**config.mk**
```make
export PLATFORM = asap7
export DESIGN_NAME = seg_scan_ctrl
export DESIGN_NICKNAME = d
export VERILOG_FILES = /design/src/rtl/seg_scan_ctrl.sv
export SDC_FILE = /design/constraint.sdc
export NUM_CORES = 1
export LEC_CHECK = 0
export BUFFER_PORTS_ARGS = -buffer_cell BUFx2_ASAP7_75t_R
export CAP_MARGIN = 10
export CORE_MARGIN = 1
export CORE_UTILIZATION = 40
export CORNER = BC
export CTS_BUF_LIST = BUFx8_ASAP7_75t_R
export DETAILED_ROUTE_END_ITERATION = 12
export SYNTH_ARGS = -nofsm -noshare
export SYNTH_HDL_FRONTEND = slang
export SYNTH_SLANG_ARGS = --single-unit
```
**constraint.sdc**
```tcl
# times in ps, capacitances in fF
create_clock -name clk -period 340 [get_ports clk]
set_input_delay 51 -clock clk [delete_from_list [all_inputs] [get_ports clk]]
set_output_delay 51 -clock clk [all_outputs]
set_load 5 [all_outputs]
```
**src/rtl/seg_scan_ctrl.sv**
```systemverilog
// seg_scan_ctrl: time-multiplexed driver for a 4-digit common-anode
// 7-segment display. Each digit slot is a BLANK gap of DEAD cycles followed
// by a DRIVE phase of CLK_DIV cycles; digits are scanned 0,1,2,3.
// New values are double-buffered (shadow -> shown) and committed only at a
// frame boundary or while the scan is off, so a frame never tears.
// Optional build macro SEG_LZB_EN enables leading-zero blanking on digits 3..1.
module seg_scan_ctrl #(
  parameter int CLK_DIV = 100000,
  parameter int DEAD    = 16
) (
  input  logic        clk,
  input  logic        rst_n,
  input  logic        en,
  input  logic        load,
  input  logic [15:0] data_in,
  input  logic [3:0]  dp_in,
  output logic [6:0]  seg,
  output logic        dp,
  output logic [3:0]  an,
  output logic        frame_done,
  output logic        pending
);

  localparam int CNT_MAX = (CLK_DIV > DEAD) ? CLK_DIV : DEAD;
  localparam int CW      = $clog2(CNT_MAX + 1);

  localparam logic [CW-1:0] CNT_ONE    = CW'(1);
  localparam logic [CW-1:0] BLANK_LAST = CW'(DEAD - 1);
  localparam logic [CW-1:0] DRIVE_LAST = CW'(CLK_DIV - 1);
  // frame_done is registered, so it is armed one cycle before DRIVE of
  // digit 3 ends in order to be high during that final DRIVE cycle.
  localparam logic [CW-1:0] DRIVE_PRE  = CW'(CLK_DIV - 2);

  typedef enum logic [1:0] {
    ST_OFF   = 2'd0,
    ST_BLANK = 2'd1,
    ST_DRIVE = 2'd2
  } state_t;

  state_t        state_q, state_d;
  logic [1:0]    idx_q, idx_d;
  logic [CW-1:0] cnt_q, cnt_d;

  logic [15:0]   shadow_data_q, shadow_data_d;
  logic [3:0]    shadow_dp_q, shadow_dp_d;
  logic [15:0]   shown_data_q, shown_data_d;
  logic [3:0]    shown_dp_q, shown_dp_d;
  logic          pending_q, pending_d;

  logic [3:0]    an_q, an_d;
  logic [6:0]    seg_q, seg_d;
  logic          dp_q, dp_d;
  logic          frame_done_q, frame_done_d;

  logic          commit;

  function automatic logic [6:0] hex_to_seg(input logic [3:0] h);
    logic [6:0] s;
    case (h)
      4'h0: s = 7'h40;
      4'h1: s = 7'h79;
      4'h2: s = 7'h24;
      4'h3: s = 7'h30;
      4'h4: s = 7'h19;
      4'h5: s = 7'h12;
      4'h6: s = 7'h02;
      4'h7: s = 7'h78;
      4'h8: s = 7'h00;
      4'h9: s = 7'h10;
      4'hA: s = 7'h08;
      4'hB: s = 7'h03;
      4'hC: s = 7'h46;
      4'hD: s = 7'h21;
      4'hE: s = 7'h06;
      default: s = 7'h0E;
    endcase
    return s;
  endfunction

`ifdef SEG_LZB_EN
  // A digit is a leading zero when it and every more-significant digit are 0.
  // Digit 0 always shows, so a value of zero still displays "0".
  function automatic logic lzb_blank(input logic [15:0] digits, input logic [1:0] idx);
    logic nonzero;
    nonzero = 1'b0;
    for (int k = 0; k < 4; k++) begin
      if ((k >= int'(idx)) && (digits[4*k +: 4] != 4'h0)) nonzero = 1'b1;
    end
    return (idx != 2'd0) && !nonzero;
  endfunction
`endif

  // Scan sequencing: OFF -> BLANK(DEAD) -> DRIVE(CLK_DIV) -> next digit; en=0 forces OFF.
  always_comb begin
    state_d      = state_q;
    idx_d        = idx_q;
    cnt_d        = cnt_q;
    frame_done_d = 1'b0;
    if (!en) begin
      state_d = ST_OFF;
      idx_d   = 2'd0;
      cnt_d   = '0;
    end else begin
      case (state_q)
        ST_OFF: begin
          state_d = ST_BLANK;
          idx_d   = 2'd0;
          cnt_d   = '0;
        end
        ST_BLANK: begin
          if (cnt_q == BLANK_LAST) begin
            state_d = ST_DRIVE;
            cnt_d   = '0;
          end else begin
            cnt_d = cnt_q + CNT_ONE;
          end
        end
        ST_DRIVE: begin
          if (cnt_q == DRIVE_LAST) begin
            state_d = ST_BLANK;
            cnt_d   = '0;
            idx_d   = idx_q + 2'd1;
          end else begin
            cnt_d = cnt_q + CNT_ONE;
          end
          frame_done_d = (idx_q == 2'd3) && (cnt_q == DRIVE_PRE);
        end
        default: begin
          state_d = ST_OFF;
          idx_d   = 2'd0;
          cnt_d   = '0;
        end
      endcase
    end
  end

  // Double buffer: load fills the shadow; commit copies the old shadow to shown.
  always_comb begin
    commit        = frame_done_q || (state_q == ST_OFF);
    shadow_data_d = shadow_data_q;
    shadow_dp_d   = shadow_dp_q;
    shown_data_d  = shown_data_q;
    shown_dp_d    = shown_dp_q;
    pending_d     = pending_q;
    if (commit) begin
      shown_data_d = shadow_data_q;
      shown_dp_d   = shadow_dp_q;
      pending_d    = 1'b0;
    end
    if (load) begin
      shadow_data_d = data_in;
      shadow_dp_d   = dp_in;
      pending_d     = 1'b1;
    end
  end

  // Pin values follow the state being entered, so they change on the entry edge.
  always_comb begin
    an_d  = 4'hF;
    seg_d = 7'h7F;
    dp_d  = 1'b1;
    if (state_d == ST_DRIVE) begin
      an_d  = ~(4'b0001 << idx_d);
      seg_d = hex_to_seg(shown_data_q[{idx_d, 2'b00} +: 4]);
      dp_d  = ~shown_dp_q[idx_d];
`ifdef SEG_LZB_EN
      if (lzb_blank(shown_data_q, idx_d)) seg_d = 7'h7F;
`endif
    end
  end

  // State, buffers and registered outputs.
  always_ff @(posedge clk or negedge rst_n) begin
    if (!rst_n) begin
      state_q       <= ST_OFF;
      idx_q         <= 2'd0;
      cnt_q         <= '0;
      shadow_data_q <= '0;
      shadow_dp_q   <= '0;
      shown_data_q  <= '0;
      shown_dp_q    <= '0;
      pending_q     <= 1'b0;
      an_q          <= 4'hF;
      seg_q         <= 7'h7F;
      dp_q          <= 1'b1;
      frame_done_q  <= 1'b0;
    end else begin
      state_q       <= state_d;
      idx_q         <= idx_d;
      cnt_q         <= cnt_d;
      shadow_data_q <= shadow_data_d;
      shadow_dp_q   <= shadow_dp_d;
      shown_data_q  <= shown_data_d;
      shown_dp_q    <= shown_dp_d;
      pending_q     <= pending_d;
      an_q          <= an_d;
      seg_q         <= seg_d;
      dp_q          <= dp_d;
      frame_done_q  <= frame_done_d;
    end
  end

  assign seg        = seg_q;
  assign dp         = dp_q;
  assign an         = an_q;
  assign frame_done = frame_done_q;
  assign pending    = pending_q;

endmodule

```
* After elaboration in Yosys (flattened, before gate mapping)
Memories as Yosys holds them, arrays and structs flattened. Cells that the tools add are included.
Cells by class: add/sub/neg operators 2, $lt $le $gt $ge 1, equal/unequal tests 7, shifts and indexed selects 2, mux-type cells 20, bitwise gates (word level) 2, reduce and logical (&&, ||, !) cells 4
Operator list (count):
- $mux 17 | 3
- $eq 17x17->1 const B | 2
- $pmux 17 s2 | 1
- $add 17x1->17 const B | 1
- $eq 17x4->1 const B | 1
- $shiftx 16x5->4 | 1
- $mux 2 | 5
- $mux 7 | 1
- $eq 2x2->1 const B | 3
- $mux 1 | 6
- $pmux 2 s3 | 1
- $mux 4 | 1
- $not 4->4 | 1
- $pmux 2 s2 | 1
- $shl 1x2->4 const A | 1
- $lt 2x3->1 const B | 1
- $add 2x1->2 const B | 1
- $bmux 1 s2 | 1
- $eq 2x1->1 const B | 1
- $logic_not 2->1 | 1
- $reduce_bool 2->1 | 1
- $logic_and 1x1->1 | 1
- $logic_or 1x1->1 | 1
- $not 1->1 | 1
Storage, ports and cells: bits in registers 75, bits in read-only memories 112, input port bits 24, output and inout bits 14, word-level logic and storage cells 51, memories kept 1
Memories:
- (name not given) | words 16, width 7, read ports 1, clocked after Yosys merged registers in 0, wr ports 0, RTL line 59 | case (h)

* Longest topological paths before layout
Gate-level depths: netlist of run 1.
depth in word-level cells 8, depth in mapped cells 11, gate-level depth less buffers 10

* Worst setup path before layout of run 1
No wires, ideal clock.
path kind flip-flop to flip-flop, from register cnt_q[0], to register cnt_q[16], arrival 307.1 ps, path slack 18.3 ps, cell stages (with the launch flop) 11, path buffers 1, period minus slack after synthesis 321.7 ps, path through DFFASRHQNx1 > OR4x1 > BUFx3 > OR4x1 > OR3x1 > OR3x1 > OR3x1 > OR2x2 > OR3x1 > XOR2x2 > AND2x2
On the way: word-level cells in the longest chain between the ends 4, elaborated cells on any way between the ends 7
RTL lines:
- start, declared | RTL line 42 | logic [CW-1:0] cnt_q, cnt_d;
- start signal, assigned | RTL line 190 | cnt_q <= cnt_d;
- $add 17x1->17 (tied with other cells) | RTL line 115, 124
- $mux 17 (on tied branches) | RTL line 119, 111
- $pmux 17 s2 (*) | RTL line 104 | case (state_q)
- $mux 17 (*) | RTL line 99 | if (!en) begin
- via cnt_d[16] | RTL line 42
The timed path passes the listed nets; every way through them passes the cells marked *. A chain may end at the register's enable or synchronous reset.

* Final worst setup path of run 1
from register cnt_q[2], to register cnt_q[16]
Same word-level chain as after synthesis.

==> impl_metrics.py, run 1 <==
metrics = {
    "floorplanning": {
        "die-area_um2": 184.6,
        "die_w_um": 13.59,
        "num_rows": 42,
        "die_y_um": 13.59,
        "coreArea_um2": 131.0,
        "pin_count": 38,
        "start_util": 0.4099,
    },
    "critical_path": {
        "cpPeakStageDelay_ps": 51,
        "cp-end-kind": "register",
        "crit_path_top_delay_cell": "DFFASRHQNx1",
        "worstSetupPathType": "reg2reg",
        "worstPathArrival_ps": 353,
        "cp_max_fo": 8,
        "cp_cell_sequence": "OR4x1 -> OR4x1 -> OR3x1 -> OR3x1 -> OR3x1 -> OR2x2 -> OR3x1 -> XOR2x2 -> AND2x2",
        "path_buf_inv": 0,
        "required_ps": 367,
        "ff2ff_setup_slack_ps": 14,
        "rr_endpoint": "cnt_q[16]",
        "cpLargestDelayFamily": "simple AND/OR/NAND/NOR gates",
        "critPathLaunchType": "register",
        "reg2reg_depth": 9,
        "path_common_cell": "OR3x1",
        "r2r-start": "cnt_q[2]",
    },
    "clocking": {
        "cts_tree": "done",
        "clockBufferDepth": 2,
        "clock-sinks": 75,
        "cts_setup_buffers": 0,
        "htreeDepth": 3,
        "postCtsHoldBufs": 0,
        "clk_pin_slew_ps": 14,
        "cts-resized-gates": 0,
        "root_buffer": "BUFx8",
        "cts_buffers": 9,
        "insertion_delay_ps": 42,
    },
    "sta": {
        "period_share": 0.9580,
        "tightestPinTransition_ps": 177.1,
        "rsz0062_at_grt": "false",
        "period_needed_ps": 325.7,
        "hold_violations": 0,
        "tns_ps": 0,
        "setup_violations": 0,
        "finClkSkew_ps": 3.599,
        "max_freq_mhz": 3070,
        "maxSlewHeadroom": 0.4465,
        "slew_viol_final": 0,
    },
    "placed_design": {
        "gp_congestion": 0.5391,
        "dpl-instance-area_um2": 62.21,
        "port_buffers": 37,
        "hpwlAfterDp_um": 660.9,
    },
    "pwr": {
        "vdd_drop_max_mv": 3.262,
        "power_density_mw_per_mm2": 10040,
        "finalPower_mw": 0.6456,
        "p_leak_nw": 31.06,
    },
    "routing": {
        "via_count": 3430,
        "first_pass_iters": 4,
        "wl_per_cell_um": 1.637,
        "first_iter_violations": 117,
        "via_per_inst": 6.158,
        "antenna_left": 0,
        "detail_route.wirelength_um": 912,
        "drc": 0,
    },
    "global_route": {
        "grt_pass1_wl_um": 1503,
        "track_usage": 0.06423,
        "grt_max_degree": 48,
        "grt_pass1_vias": 3244,
        "grt-ovfl-total": 0,
    },
    "synthesis": {
        "ys_warn_count": 1,
        "synth-compound-area-share": 0.1659,
        "ys_seq_area_frac": 0.5293,
        "synth_comb_area_leader": "simple AND/OR/NAND/NOR gates",
        "synth_xor_area_frac": 0.01792,
        "synth-main-ff-cell": "DFFASRHQNx1",
        "syn_avg_cell_area_um2": 0.1552,
        "netlist_area_um2": 53.71,
        "synth-simple-area-share": 0.2408,
        "synthAdderAreaFrac": 0.002443,
        "async_reset_ff_frac": 1.000,
        "synth_cell_types": 34,
        "synth_cells": 346,
        "ys_seq_elements": 75,
    },
    "layout": {
        "fin_nets": 492,
        "drive_above_1_share": 0.2854,
        "final_cell_area_um2": 64.31,
        "utilization": 0.4908,
        "areaGrowthSynthToFinish_pct": 19.73,
        "final_cell_mix": "75 x DFFASRHQNx1, 75 x TIEHIx1, 42 x AND2x2",
        "antenna_cells": 0,
    },
    "status": {
        "status": "finished clean",
    },
    "run": {
        "maxCapViolations": 0,
    },
    "worst_hold_path": {
        "holdPathEnd": "shadow_data_q[4]",
        "min_path_type": "in2reg",
        "min_delay_path_depth": 2,
        "min-delay-start": "data_in[4]",
    },
}
[metal layers]
metal	routed length, um	track usage	share of wire
M2	388	0.1507	0.43
M3	421	0.1189	0.46
M4	75	0.02329	0.082
M5	26	0.02503	0.029
M6	0	0	0
M7	0	0	0
[worst reg2reg max path, stage by stage (launching register included)]
cell and delay (ps):
DFFASRHQNx1 51, OR4x1 47, OR4x1 40, OR3x1 31, OR3x1 26, OR3x1 29
OR2x2 23, OR3x1 25, XOR2x2 25, AND2x2 14
[through the flow]
| step | hold WS, ps | setup slack (ps) | std cells |
|---|---|---|---|
| after floorplan | 25.21 | 18.28 | 420 |
| after global placement | 40.15 | 20.74 | 541 |
| after detailed placement | 40.42 | 17.91 | 541 |
| after CTS | 19.99 | 15.07 | 557 |
| after global routing | 18.12 | 5.065 | 557 |
| final | 19.96 | 14.27 | 557 |
[sequential cells by signal, indices dropped and copies added, names as in the netlist, 2 cells and up]
| name | cells |
|---|---|
| seg | 7 |
| state_q | 2 |
| shadow_dp_q | 4 |
| shadow_data_q | 16 |
| shown_dp_q | 4 |
| shown_data_q | 16 |
| cnt_q | 17 |
| an | 4 |
| idx_q | 2 |
[cells by family after synthesis]
kind of cell / after synthesis
xor gates and xnor gates: 6
and+or+nand+nor: 143
DFF: 75
AOI/OAI and AO/OA: 80
adders and majority gates: 1
other: 1
buffers and inverters: 40
[cell usage after synthesis (2+ instances only)]
cell	n	area share
AO21x1	32	0.052
DFFASRHQNx1	75	0.53
AO221x2	3	0.0090
OA211x2	3	0.0065
NAND2x2	2	0.0054
NAND2x1	16	0.026
NOR2x1	24	0.039
OR3x1	16	0.026
OAI21x1	6	0.013
AND3x1	24	0.039
BUFx2	12	0.016
AND4x1	5	0.0095
OA21x2	4	0.0076
INVx1	24	0.020
XNOR2x2	2	0.0060
AO221x1	7	0.019
OR2x2	3	0.0049
AOI21x1	21	0.046
XOR2x2	4	0.012
AND2x2	42	0.068
OR4x1	8	0.015
[cell type report]
type	count	area [um2]
Clock buffer	9	1.575
Multi-Input combinational cell	230	22.93
Fill cell	672	66.73
Sequential cell	75	28.43
Inverter	26	1.196
Clock inverter	7	0.5249
Tie cell	75	3.281
Tap cell	84	2.449
Timing Repair Buffer	51	3.922
[how the worst max path moves through the flow]
stage                 to     start  depth (start not counted)  slack [ps]
6_report       cnt_q[16]  cnt_q[2]                          9          14
5_1_grt           seg[3]  cnt_q[9]                         11           5
4_1_cts        cnt_q[16]  cnt_q[2]                          9          15
3_5_place_dp   cnt_q[16]  cnt_q[2]                          9          18
3_3_place_gp   cnt_q[16]  cnt_q[2]                          9          21
2_1_floorplan  cnt_q[16]  cnt_q[0]                         10          18
[where the power goes]
group / internal [mW] / total, mW / switching, mW
logic: 0.0462 / 0.101 / 0.0552
registers: 0.271 / 0.286 / 0.0149
clock network: 0.130 / 0.258 / 0.128
Power figures use the tool's default switching activity.
==> inputs of run 2 (changes only) <==
--- a/config.mk
+++ b/config.mk
@@ -12,6 +12,7 @@
 export CORNER = BC
 export CTS_BUF_LIST = BUFx8_ASAP7_75t_R
 export DETAILED_ROUTE_END_ITERATION = 12
+export PLACE_DENSITY = 0.56
 export SYNTH_ARGS = -nofsm -noshare
 export SYNTH_HDL_FRONTEND = slang
 export SYNTH_SLANG_ARGS = --single-unit
==> impl_metrics.py, run 2 (synthesized netlist as in run 1, its figures left out) <==
metrics = {
    "placed_design": {
        "port_buffers": 37,
        "dp.cells": 540,
        "dpl-instance-area_um2": 62.13,
        "gp_congestion": 0.5437,
        "post-place-ws_ps": 16.39,
        "hpwlAfterDp_um": 664.3,
    },
    "critical_path": {
        "cp_cell_sequence": "OR4x1 -> OR3x1 -> OR4x1 -> AOI221x1 -> INVx4 -> BUFx3 -> AO221x1 -> NAND2x1 -> AND2x2 -> AO21x1 -> AO221x1",
        "crit_path_end": "seg[3]",
        "critPathLaunchType": "register",
        "required_ps": 366,
        "cpPeakStageDelay_ps": 53,
        "critPathLaunch": "cnt_q[9]",
        "r2r-start": "cnt_q[9]",
        "ff2ff_setup_slack_ps": 11,
        "worstPathArrival_ps": 355,
        "rr_endpoint": "seg[3]",
        "cpLargestDelayFamily": "simple AND/OR/NAND/NOR gates",
        "cp-end-kind": "register",
        "reg2reg_depth": 11,
        "cp_max_fo": 8,
        "path_buf_inv": 2,
        "crit_cells": 11,
        "worstSetupPathType": "reg2reg",
        "crit_path_top_delay_cell": "DFFASRHQNx1",
    },
    "routing": {
        "drc": 0,
        "via_count": 3371,
        "first_pass_iters": 3,
        "antenna_left": 0,
        "first_iter_violations": 77,
        "detail_route.wirelength_um": 927,
        "m2_length_um": 404,
        "via_per_inst": 6.063,
        "dr_wl_m3_um": 433,
        "maxUsedRoutingLayer": "M5",
        "wl_per_cell_um": 1.667,
        "wl_m4_um": 65,
    },
    "floorplanning": {
        "pin_count": 38,
        "num_rows": 42,
        "die_y_um": 13.59,
        "die-area_um2": 184.6,
        "coreArea_um2": 131.0,
        "start_util": 0.4099,
        "die_w_um": 13.59,
    },
    "worst_hold_path": {
        "min_path_type": "in2reg",
    },
    "global_route": {
        "grt_pass1_vias": 3255,
        "track_usage": 0.06706,
        "grt_max_degree": 41,
        "grt_pass1_wl_um": 1557,
        "grt-ovfl-total": 0,
    },
    "sta": {
        "slew_viol_final": 0,
        "maxSlewHeadroom": 0.4779,
        "finClkSkew_ps": 2.550,
        "period_needed_ps": 329.3,
        "period_share": 0.9685,
        "worst_slack_ps": 10.70,
        "hold_violations": 0,
        "tightestPinTransition_ps": 167.1,
        "setup_violations": 0,
        "max_freq_mhz": 3037,
        "rsz0062_at_grt": "false",
        "tns_ps": 0,
    },
    "layout": {
        "largestRegisters": "cnt_q x17, shadow_data_q x16, shown_data_q x16",
        "largest_register": "cnt_q",
        "drive_above_1_share": 0.2797,
        "largest_reg_flops": 17,
        "fin_nets": 491,
        "areaGrowthSynthToFinish_pct": 20.17,
        "antenna_cells": 0,
        "fin_cells": 556,
        "final_cell_area_um2": 64.55,
        "final_cell_mix": "75 x DFFASRHQNx1, 75 x TIEHIx1, 42 x AND2x2",
    },
    "clocking": {
        "cts_buffers": 9,
        "cts_setup_buffers": 0,
        "clockBufferDepth": 2,
        "cts_tree": "done",
        "cts-resized-gates": 0,
        "insertion_delay_ps": 41,
        "htreeDepth": 3,
        "postCtsHoldBufs": 0,
        "clock-sinks": 75,
        "clk_pin_slew_ps": 12,
        "root_buffer": "BUFx8",
    },
    "status": {
        "status": "finished clean",
    },
    "run": {
        "maxCapViolations": 0,
    },
    "pwr": {
        "power_density_mw_per_mm2": 10510,
        "vdd_drop_max_mv": 3.098,
        "p_leak_nw": 31.28,
    },
}
-- run 2: cell count changes in the layout (fill, tap and decap cells not counted) --
cell | previous run | this run
BUFx8 | 9 | 13
INVx3 | 3 | 0
INVx1 | 24 | 26
BUFx3 | 14 | 13
INVx2 | 3 | 2
INVx4 | 2 | 1
INVx5 | 1 | 0
-- run 2: worst register-to-register path: cells and delay by family (launching register included) --
family          cells  stage delay [ps]
compound gates      4               97
simple gates        5              136
buf+inv             2               30
flops               1               53
-- run 2: stage by stage --
step | utilization | hold WS (ps) | total power [mW]
2_1_floorplan | - | 25.21 | 0.3728
3_3_place_gp | 0.4741 | 40.02 | 0.3934
3_5_place_dp | 0.4741 | 40.15 | 0.3940
4_1_cts | 0.4925 | 20.01 | 0.6827
5_1_grt | 0.4925 | 19.44 | 0.7007
6_report | 0.4925 | 21.13 | 0.6781
-- run 2: cell type report --
cell class              count  area (um2)
flip-flops and latches     75       28.43
fillers                   685       66.50
tie cells                  75       3.281
multi-input cells         230       22.93
clock buffers              13       2.274
repair buffers             50       3.835
inverters                  26       1.196
well taps                  84       2.449
clock inverters             3      0.1458
-- run 2: how the worst min path moves through the flow --
stage	depth (start not counted)	end	startpoint
5_1_grt	2	shadow_data_q[10]	data_in[10]
3_5_place_dp	1	shown_dp_q[0]	shadow_dp_q[0]
6_report	2	shadow_data_q[10]	data_in[10]
4_1_cts	2	shadow_dp_q[2]	dp_in[2]
2_1_floorplan	0	an[0]	rst_n
3_3_place_gp	1	shown_dp_q[0]	shadow_dp_q[0]
-- run 2: where the power goes --
part	switching (mW)	internal, mW
clock	0.116	0.174
sequential	0.0149	0.272
combinational	0.0550	0.0465
total	0.186	0.492
-- run 2: metal layers --
| metal | vias to the layer above | track usage |
|---|---|---|
| M1 | 1348 | - |
| M2 | 1871 | 0.1588 |
| M7 | - | 0 |
| M3 | 131 | 0.1226 |
| M4 | 21 | 0.02769 |
| M6 | 0 | 0 |
| M5 | 0 | 0.02297 |
==> inputs of run 3 (changes only) <==
--- a/config.mk
+++ b/config.mk
@@ -10,9 +10,10 @@
 export CORE_MARGIN = 1
 export CORE_UTILIZATION = 40
 export CORNER = BC
-export CTS_BUF_LIST = BUFx8_ASAP7_75t_R
+export CTS_BUF_LIST = BUFx4_ASAP7_75t_R BUFx8_ASAP7_75t_R BUFx16f_ASAP7_75t_R
 export DETAILED_ROUTE_END_ITERATION = 12
 export PLACE_DENSITY = 0.56
+export SETUP_SLACK_MARGIN = 30.0
 export SYNTH_ARGS = -nofsm -noshare
 export SYNTH_HDL_FRONTEND = slang
 export SYNTH_SLANG_ARGS = --single-unit
==> impl_metrics.py, run 3 (synthesized netlist as in run 1, its figures left out) <==
metrics = {
    "critical_path": {
        "cp-end-kind": "register",
        "cp_max_fo": 8,
        "reg2reg_depth": 12,
        "required_ps": 374,
        "worstSetupPathType": "reg2reg",
        "critPathLaunchType": "register",
        "worstPathArrival_ps": 338,
    },
    "global_route": {
        "track_usage": 0.07060,
        "grt_pass1_vias": 3360,
        "grt-ovfl-total": 0,
        "grt_max_degree": 41,
        "grt_pass1_wl_um": 1615,
    },
    "floorplanning": {
        "die_y_um": 13.59,
        "coreArea_um2": 131.0,
        "num_rows": 42,
        "start_util": 0.4099,
        "pin_count": 38,
        "die_w_um": 13.59,
        "die-area_um2": 184.6,
    },
    "sta": {
        "tns_ps": 0,
        "period_needed_ps": 303.9,
        "hold_violations": 0,
        "slew_viol_final": 0,
        "tightestPinTransition_ps": 171.9,
        "finClkSkew_ps": 3.117,
        "period_share": 0.8939,
        "maxSlewHeadroom": 0.4630,
        "hold_ws_ps": 13.05,
        "worst_slack_ps": 36.08,
        "setup_violations": 0,
        "rsz0062_at_grt": "true",
        "max_freq_mhz": 3290,
    },
    "run": {
        "maxCapViolations": 0,
    },
    "clocking": {
        "htreeDepth": 3,
        "cts_tree": "done",
        "cts_buffers": 9,
        "clk_pin_slew_ps": 18,
        "insertion_delay_ps": 48,
        "clock-sinks": 75,
        "clockBufferDepth": 2,
        "root_buffer": "BUFx4",
    },
    "worst_hold_path": {
        "min_delay_path_depth": 2,
        "min_path_type": "in2reg",
    },
    "layout": {
        "drive_above_1_share": 0.3239,
        "largest_register": "cnt_q",
        "largestRegisters": "cnt_q x17, shadow_data_q x16, shown_data_q x16",
        "largest_reg_flops": 17,
        "nFillCells": 738,
        "multiInputGateArea_um2": 23.09,
        "areaGrowthSynthToFinish_pct": 22.61,
        "seqCellArea_um2": 28.43,
        "antenna_cells": 0,
        "fin_nets": 513,
        "fin_cells": 578,
        "final_cell_mix": "75 x DFFASRHQNx1, 75 x TIEHIx1, 41 x AND2x2",
    },
    "routing": {
        "dr_wl_m3_um": 458,
        "drc": 0,
        "first_iter_violations": 140,
        "via_per_inst": 6.152,
        "detail_route.wirelength_um": 972,
        "antenna_left": 0,
        "m2_length_um": 417,
        "wl_m4_um": 65,
        "first_pass_iters": 4,
        "wl_per_cell_um": 1.682,
        "via_count": 3556,
    },
    "placed_design": {
        "port_buffers": 37,
        "gp_congestion": 0.5481,
        "hpwlAfterDp_um": 686.2,
        "post-place-ws_ps": 22.38,
        "dp.cells": 542,
    },
    "pwr": {
        "p_leak_nw": 33.45,
        "power_density_mw_per_mm2": 9058,
        "vdd_drop_max_mv": 2.932,
    },
    "status": {
        "status": "finished clean",
    },
}
==> run 3: through the flow <==
stage | total power, mW | utilization | instance area, um2
floorplan | 0.3728 | - | 56.95
global placement | 0.3941 | 0.4754 | 62.30
detailed placement | 0.3948 | 0.4754 | 62.30
CTS | 0.5985 | 0.4933 | 64.65
global route | 0.6202 | 0.5026 | 65.86
finish | 0.5965 | 0.5026 | 65.86
==> run 3: repair_timing <==
item / CTS / global route
gates resized for setup: 0 / 5
setup buffers: 8 / 12
pin swaps: 3 / 7
hold buffers: 0 / 0
endpoints found under the setup margin: 8 / 7
==> run 3: cell type report <==
type,instances,area share
sequential,75,0.4317
multi-input combinational,230,0.3507
timing repair buffer,72,0.09010
tie,75,0.04981
tap,84,0.03719
inverter,26,0.01815
clock buffer,11,0.01705
clock inverter,5,0.005313
==> run 3: layer usage <==
layer / global-route usage / share of wire
M7: 0 / 0
M4: 0.02395 / 0.067
M6: 0 / 0
M2: 0.1677 / 0.43
M3: 0.1285 / 0.47
M5: 0.02986 / 0.032
==> run 3: path summary, 6_finish.rpt <==
path / startpoint / to / slack (ps)
worst min register to register: shadow_dp_q[0] / shown_dp_q[0] / 38
worst min-delay path: data_in[15] / shadow_data_q[15] / 13
max in group asynchronous: rst_n / shown_data_q[3] / 231
worst max-delay path: cnt_q[2] / seg[6] / 36
worst max register to register: cnt_q[2] / seg[6] / 36
min in group asynchronous: rst_n / pending / 15
==> run 3: report_power, final <==
part           internal, mW  switching (mW)
clock network        0.0839           0.117
logic                0.0529          0.0574
registers             0.270          0.0147
total                 0.407           0.190
==> run 3: critical path, cell delays in order, from the launching register on <==
cell and delay [ps]:
DFFASRHQNx1 50, OR4x2 40, BUFx3 17, OR4x1 29, AOI221x1 16, BUFx6f 18, INVx4 6, BUFx3 15
AO221x2 31, AND2x4 19, NOR2x1 12, AO21x1 15, AO221x2 20
